File: config.mk
export PLATFORM = asap7
export DESIGN_NAME = bnn_bn_pool
export DESIGN_NICKNAME = d
export VERILOG_FILES = /design/src/rtl/bnn_pkg.sv /design/src/rtl/bnn_bin_thresh.sv /design/src/rtl/bnn_bn_pool.sv
export SDC_FILE = /design/constraint.sdc
export NUM_CORES = 1
export LEC_CHECK = 0
export BUFFER_PORTS_ARGS = -buffer_cell BUFx2_ASAP7_75t_R
export CAP_MARGIN = 15
export CELL_PAD_IN_SITES_DETAIL_PLACEMENT = 0
export CELL_PAD_IN_SITES_GLOBAL_PLACEMENT = 1
export CORE_ASPECT_RATIO = 0.7
export CORE_MARGIN = 2
export CORE_UTILIZATION = 25
export CORNER = BC
export CTS_BUF_LIST = BUFx2_ASAP7_75t_R BUFx4_ASAP7_75t_R BUFx8_ASAP7_75t_R
export DETAILED_ROUTE_END_ITERATION = 8
export GPL_ROUTABILITY_DRIVEN = 0
export PLACE_DENSITY = 0.62
export SLEW_MARGIN = 20
export SYNTH_ARGS = -nofsm -noshare
export SYNTH_HDL_FRONTEND = slang
export SYNTH_HIERARCHICAL = 1
export SYNTH_MINIMUM_KEEP_SIZE = 0
export SYNTH_SLANG_ARGS = --single-unit
export TNS_END_PERCENT = 30
File: constraint.sdc
# times in ps, capacitances in fF
create_clock -name iCLK -period 361 [get_ports iCLK]
set_input_delay 72.2 -clock iCLK [delete_from_list [all_inputs] [get_ports iCLK]]
set_output_delay 72.2 -clock iCLK [all_outputs]
set_load 2 [all_outputs]
File: src/rtl/bnn_pkg.sv
// Shared BNN types and constants: popcount sample type, activation bit, popcount range.
package bnn_pkg;
  localparam int OL_DEF = 5;

  typedef logic signed [OL_DEF-1:0] pop_t;
  typedef logic act_t;

  localparam pop_t POP_MAX = 5'sd9;
  localparam pop_t POP_MIN = -5'sd9;
endpackage

File: src/rtl/bnn_bin_thresh.sv
// Folded batch-norm binarizer: signed compare of a popcount against a threshold,
// direction flipped by iSIGN for a negative BN gamma.
module bnn_bin_thresh
  import bnn_pkg::*;
#(
  parameter int OL = OL_DEF
) (
  input  logic signed [OL-1:0] iDATA,
  input  logic signed [OL-1:0] iTHRESH,
  input  logic                 iSIGN,
  output act_t                 oBIT
);
  always_comb begin
    oBIT = iSIGN ? act_t'(iDATA <= iTHRESH) : act_t'(iDATA >= iTHRESH);
  end
endmodule

File: src/rtl/bnn_bn_pool.sv
// Batch-norm threshold followed by 2x2 binary max-pool (OR) over a raster stream.
// Optional BNN_BN_POOL_BYPASS_EN adds iBYPASS to emit every thresholded bit unpooled.
module bnn_bn_pool
  import bnn_pkg::*;
#(
  parameter int OL    = OL_DEF,
  parameter int IMG_W = 12,
  parameter int IMG_H = 12
) (
  input  logic                 iCLK,
  input  logic                 iRST,
  input  logic                 iSTART,
  input  logic                 iVALID,
  input  logic signed [OL-1:0] iDATA,
  input  logic signed [OL-1:0] iTHRESH,
  input  logic                 iSIGN,
`ifdef BNN_BN_POOL_BYPASS_EN
  input  logic                 iBYPASS,
`endif
  output logic                 oVALID,
  output logic                 oDATA,
  output logic                 oDONE
);
  localparam int CW = (IMG_W > 1) ? $clog2(IMG_W) : 1;
  localparam int RW = (IMG_H > 1) ? $clog2(IMG_H) : 1;
  localparam int HW = IMG_W / 2;
  localparam int BW = (HW > 1) ? $clog2(HW) : 1;

  if (((IMG_W % 2) != 0) || ((IMG_H % 2) != 0)) begin : g_param_err
    $error("bnn_bn_pool: IMG_W and IMG_H must both be even");
  end

  logic [CW-1:0] col_reg;
  logic [RW-1:0] row_reg;
  logic          pair_reg;
  logic          rowbuf_reg [HW];
  act_t          act;
  logic          bypass;
  logic          last_col;
  logic          last_row;
  logic [BW-1:0] buf_idx;

`ifdef BNN_BN_POOL_BYPASS_EN
  assign bypass = iBYPASS;
`else
  assign bypass = 1'b0;
`endif

  bnn_bin_thresh #(.OL(OL)) u_thresh (
    .iDATA   (iDATA),
    .iTHRESH (iTHRESH),
    .iSIGN   (iSIGN),
    .oBIT    (act)
  );

  assign last_col = (col_reg == CW'(IMG_W - 1));
  assign last_row = (row_reg == RW'(IMG_H - 1));
  assign buf_idx  = BW'(col_reg >> 1);

  // Row buffer is never read before the even row writes it, so it needs no reset.
  always_ff @(posedge iCLK) begin
    if (iRST && !iSTART && iVALID && col_reg[0] && !row_reg[0]) begin
      rowbuf_reg[buf_idx] <= pair_reg | act;
    end
  end

  always_ff @(posedge iCLK or negedge iRST) begin
    if (!iRST) begin
      col_reg  <= '0;
      row_reg  <= '0;
      pair_reg <= 1'b0;
      oVALID   <= 1'b0;
      oDATA    <= 1'b0;
      oDONE    <= 1'b0;
    end else if (iSTART) begin
      col_reg  <= '0;
      row_reg  <= '0;
      pair_reg <= 1'b0;
      oVALID   <= 1'b0;
      oDATA    <= 1'b0;
      oDONE    <= 1'b0;
    end else begin
      oVALID <= 1'b0;
      oDATA  <= 1'b0;
      oDONE  <= 1'b0;
      if (iVALID) begin
        col_reg <= last_col ? '0 : col_reg + 1'b1;
        if (last_col) begin
          row_reg <= last_row ? '0 : row_reg + 1'b1;
        end
        if (!col_reg[0]) begin
          pair_reg <= act;
        end
        if (bypass) begin
          oVALID <= 1'b1;
          oDATA  <= act;
          oDONE  <= last_col && last_row;
        end else if (col_reg[0] && row_reg[0]) begin
          oVALID <= 1'b1;
          oDATA  <= rowbuf_reg[buf_idx] | pair_reg | act;
          oDONE  <= last_col && last_row;
        end
      end
    end
  end
endmodule

**Word level (Yosys, flattened, before mapping)**

Memories as Yosys holds them, arrays and structs flattened.
Index checks and enable logic that the tools add are counted.
Widths: inputs -> output; s select.

- $lt $le $gt $ge: 2
- Reductions and logical operators: 12
- Muxes and demuxes: 22
- Add/subtract/negate cells: 2
- Eq/ne operators: 3
- Bitwise logic cells: 3

Operators with widths:

| operator | count |
|---|---|
| $mux 4 | 7 |
| $mux 1 | 15 |
| $add 4x1->4 const B | 2 |
| $eq 4x4->1 const B | 2 |
| $logic_and 1x1->1 | 6 |
| $ge 5x5->1 | 1 |
| $le 5x5->1 | 1 |
| $reduce_and 2->1 | 2 |
| $reduce_bool 2->1 | 2 |
| $or 1x1->1 | 3 |
| $logic_not 1->1 | 2 |
| $ne 2x2->1 const B | 1 |

- Memory bits (writable): 6
- Bits of input ports: 15
- Register bits after elaboration: 12
- Memories kept: 1
- Output and inout port bits: 3
- Word-level logic and storage cells: 51

Memory list:

| name | words | width | rd ports | clocked after Yosys merged registers in | write ports | line | source |
|---|---|---|---|---|---|---|---|
| rowbuf_reg | 6 | 1 | 1 | 0 | 1 | bnn_bn_pool.sv:36 | `logic rowbuf_reg [HW];` |

**Longest topological paths before layout**

- Depth in word-level cells: 7
- Depth in mapped cells: 9
- Depth with buffers taken out: 9

**Modules after synthesis**

Netlist, hierarchy kept.

Modules (own cells, without submodules):

| module | seq. area each (um2) | area an instance (um2) | cells an instance | times used |
|---|---|---|---|---|
| bnn_bn_pool | 6.299 | 13.851 | 100 | 1 |
| bnn_bin_thresh | 0.000 | 2.508 | 22 | 1 |

**Worst setup path before layout**

No wires, ideal clock.

- Path type: input port to flip-flop
- Start point: input port iDATA[0]
- End point: memory rowbuf_reg[5]
- Library setup time: 8.8 ps
- Cell stages on the path: 9
- Path slack: 128.8 ps
- Arrival time: 223.3 ps
- Buffers on the path: 0
- Required time: 352.2 ps
- Cells stage by stage: XNOR2x1 OA211x2 AO21x1 AO221x1 OA21x2 INVx1 AND2x2 AND5x1 NOR2x1

- Longest elaborated chain between the ends: 3
- Elaborated cells on any way between the ends: 4
- Classes of those cells: order compare: 2; mux: 1; bitwise: 1

RTL lines:

| what | line | source |
|---|---|---|
| start: declaration | bnn_bn_pool.sv:14 | `input logic signed [OL-1:0] iDATA,` |
| $ge 5x5->1 / $le 5x5->1 (equally long branches) | bnn_bin_thresh.sv:14 | `oBIT = iSIGN ? act_t'(iDATA <= iTHRESH) : act_t'(iDATA >= iTHRESH);` |
| $mux 1 * | bnn_bin_thresh.sv:14 |  |
| via act | bnn_bn_pool.sv:37 | `act_t act;` |
| $or 1x1->1 * | bnn_bn_pool.sv:63 | `rowbuf_reg[buf_idx] <= pair_reg \| act;` |
| end: declaration | bnn_bn_pool.sv:36 |  |

Mark *: on every way through the listed nets, which the timed path passes. The rest lies on a longest branch.

**Worst setup path after layout**

- Start point: input port iTHRESH[0]
- End point: memory rowbuf_reg[5]

- Longest elaborated chain between the ends: 3
- Elaborated cells on any way between the ends: 4
- Classes of those cells: order compare: 2; mux: 1; bitwise: 1

RTL lines:

| what | line | source |
|---|---|---|
| start: declaration | bnn_bn_pool.sv:15 | `input logic signed [OL-1:0] iTHRESH,` |
| $ge 5x5->1 / $le 5x5->1 (equally long branches) | bnn_bin_thresh.sv:14 |  |
| $mux 1 * | bnn_bin_thresh.sv:14 |  |
| via act | bnn_bn_pool.sv:37 |  |
| $or 1x1->1 * | bnn_bn_pool.sv:63 |  |

Marks and branches as above.

==> results.yml <==
floorplan:
  start_util: 0.263
  core_um2: 62.3
  pin_count: 18
  die_w_um: 13.7
  fp.dieH_um: 10.8
  dieArea_um2: 147
  rows: 24
timing:
  fin_crit_sh: 0.587
  timing.final.hold_violations: 0
  fmax_mhz: 4720
  fin_skew_ps: 2.87
  tns_ps: 0
  tightest_slew_ps: 79.3
  maxSlewHeadroom: 0.752
  slew_viol_final: 0
  rsz0062_at_grt: "no"
  finalCriticalPeriod_ps: 212
  setup_viol_count_final: 0
power_and_ir_drop:
  p_switching_uw: 45.5
  sw_frac_of_total: 0.319
  power_density_nw_per_um2: 7250
  peakVddDrop_uv: 1640
  leakagePower_nw: 9.76
  combPwrFrac: 0.225
  clockPowerShare: 0.338
  p_int_uw: 96.9
  seqPwrFrac: 0.437
synthesis:
  synth-seq-cells: 18
  syn_avg_cell_area_um2: 0.134
  yosys_warnings: 33
  yosysSeqAreaShare: 0.385
  syn-cell-area_um2: 16.4
  yosysUniqueCellTypes: 32
  synthCells: 122
clock_tree:
  cts_buffer_depth: 2
  postCtsHoldBufs: 0
  numCtsBuffers: 3
  root_buffer: "BUFx2"
  htree_levels: 1
  path_clk_slew_ps: 24
  cts_resized: 0
  clk_latency_ps: 34
  clock_sinks: 18
  tritoncts: "done"
  postCtsSetupBuffers: 0
run:
  cap_viol_max_count: 0
critical_path:
  worst_setup_path_start_kind: "input port"
  worstPathRequired_ps: 395
  worstSetupEndpointType: "register"
  slowest_stage: "AND5x1"
  cp_slowest_stage_delay_ps: 33
  cp_top_family: "compound AO/OA/AOI/OAI gates"
  critPathKind: "input port to register"
  worstPathArrival_ps: 246
  path_buf_inv: 2
  path_cells: "BUFx2 -> XNOR2x1 -> OA211x2 -> AO21x1 -> AO221x1 -> OA21x2 -> INVx1 -> AND2x2 -> AND5x1 -> NOR2x1"
  crit_fanout: 7
placed_design:
  io_buffers: 17
  dp_hpwl_um: 256
outcome:
  status: "complete, no violations"
routing:
  drt_wl_total_um: 317
  drt-initial-drc-count: 53
  drc: 0
  wl_per_cell_um: 1.59
  vias: 1177
  firstDrtPassIters: 3
  ant_nets: 0
  via_per_inst: 5.91
final_layout:
  area_growth_pct: 20.1
  final_layout_size_suffix_gt1_frac: 0.311
  fin_util: 0.315
  largest_reg_flops: 6
  fin_nets: 167
  fillCellCount: 305
  antennaDiodeCount: 0
global_routing:
  grt_max_degree: 15
  grt_remaining_overflow: 0
  grt_pass1_vias: 1097
  grt_pass1_wl_um: 515
  grt_use_total: 0.0274
worst_hold_path:
  hp-class: "register to register"
## synthesized netlist by cell type
master | instances | area, µm²
OR2x2 | 2 | 0.175
NAND2x1 | 11 | 0.962
XNOR2x1 | 3 | 0.525
AO21x1 | 4 | 0.350
INVx1 | 18 | 0.787
XNOR2x2 | 1 | 0.160
BUFx2 | 2 | 0.146
OA22x2 | 2 | 0.292
AND2x2 | 5 | 0.437
AOI22x1 | 1 | 0.146
AO33x2 | 1 | 0.146
AOI21x1 | 5 | 0.583
OR3x1 | 1 | 0.0875
AND5x1 | 2 | 0.233
NOR2x1 | 4 | 0.350
AND2x4 | 1 | 0.146
OA21x2 | 6 | 0.612
BUFx3 | 1 | 0.0875
AND4x1 | 6 | 0.612
OR4x1 | 6 | 0.612
TIEHIx1 | 1 | 0.0437
OAI21x1 | 4 | 0.467
DFFASRHQNx1 | 12 | 4.55
INVx2 | 2 | 0.117
AND5x2 | 1 | 0.292
OR5x1 | 3 | 0.350
AO221x1 | 1 | 0.146
DFFHQNx1 | 6 | 1.75
OA31x2 | 1 | 0.219
AND3x1 | 4 | 0.350
NAND3x1 | 1 | 0.160
OA211x2 | 4 | 0.467
## metal layers
layer  global-route usage  part of all wire  vias to the layer above  routed length [µm]
M7                      0                 0                        -                   0
M1                      -                 -                      471                   -
M6                      0                 0                        0                   0
M4                 0.0203              0.15                        6                  48
M5                0.00883             0.022                        0                   7
M2                 0.0626              0.43                      638                 136
M3                 0.0439              0.39                       62                 125
## through the flow
| step | cells | instance area [µm²] | setup slack (ps) | power [mW] | hold slack (ps) |
|---|---|---|---|---|---|
| 2_1_floorplan | 133 | 16.8 | 129 | 0.0873 | 35.5 |
| 3_3_place_gp | 195 | 19.2 | 108 | 0.0958 | 36.4 |
| 3_5_place_dp | 195 | 19.2 | 105 | 0.0963 | 36.7 |
| 4_1_cts | 199 | 19.6 | 149 | 0.143 | 37.3 |
| 5_1_grt | 199 | 19.6 | 146 | 0.147 | 37.5 |
| 6_report | 199 | 19.6 | 149 | 0.142 | 37.5 |
## placed cells by master, fill, tap and decap left out
cell type | synthesis | routed
BUFx2 | 2 | 20
INVx1 | 18 | 18
DFFASRHQNx1 | 12 | 12
TIEHIx1 | 1 | 12
NAND2x1 | 11 | 11
AND4x1 | 6 | 6
OA21x2 | 6 | 6
OR4x1 | 6 | 6
DFFHQNx1 | 6 | 6
AND2x2 | 5 | 5
AOI21x1 | 5 | 5
NOR2x1 | 4 | 4
AO21x1 | 4 | 4
OAI21x1 | 4 | 4
AND3x1 | 4 | 4
OA211x2 | 4 | 4
OR5x1 | 3 | 3
XNOR2x1 | 3 | 3
INVx2 | 2 | 2
OR2x2 | 2 | 2
AND5x1 | 2 | 2
OA22x2 | 2 | 2
AO33x2 | 1 | 1
AND5x2 | 1 | 1
OR3x1 | 1 | 1
NAND3x1 | 1 | 1
BUFx8 | 0 | 1
XNOR2x2 | 1 | 1
AND2x4 | 1 | 1
OA31x2 | 1 | 1
AOI22x1 | 1 | 1
AO221x1 | 1 | 1
## cells by family after synthesis
group,share of synthesized area
and+or+nand+nor,0.291
AOI/OAI and AO/OA,0.209
buffers and inverters,0.0695
DFF,0.385
xor gates and xnor gates,0.0419
other,0.00267
## power by group through the flow
| stage | clock [mW] | combinational, mW | sequential (mW) |
|---|---|---|---|
| detailed placement | 0 | 0.0320 | 0.0643 |
| finish | 0.0481 | 0.0320 | 0.0623 |
| CTS | 0.0488 | 0.0320 | 0.0622 |
| floorplan | 0 | 0.0244 | 0.0629 |
| global route | 0.0511 | 0.0337 | 0.0626 |
| global placement | 0 | 0.0315 | 0.0643 |
## cell type report
| type | count | area [µm²] | share of cell area |
|---|---|---|---|
| sequential | 18 | 6.30 | 0.321 |
| clock buffer | 4 | 0.394 | 0.0200 |
| tie | 12 | 0.525 | 0.0267 |
| tap | 48 | 1.40 | 0.0713 |
| multi-input combinational | 80 | 8.88 | 0.452 |
| inverter | 20 | 0.904 | 0.0460 |
| timing repair buffer | 17 | 1.24 | 0.0631 |
## final timing paths
path	slack (ps)	to	depth (start not counted)	start
min reg2reg	38	rowbuf_reg[1]	1	rowbuf_reg[1]
min	38	rowbuf_reg[1]	1	rowbuf_reg[1]
max in group asynchronous	311	row_reg[1]	1	iRST
max	149	rowbuf_reg[5]	10	iTHRESH[0]
min in group asynchronous	39	col_reg[2]	1	iRST
max reg2reg	152	row_reg[2]	4	col_reg[1]
Note: power is estimated with default switching activity, not from simulation.
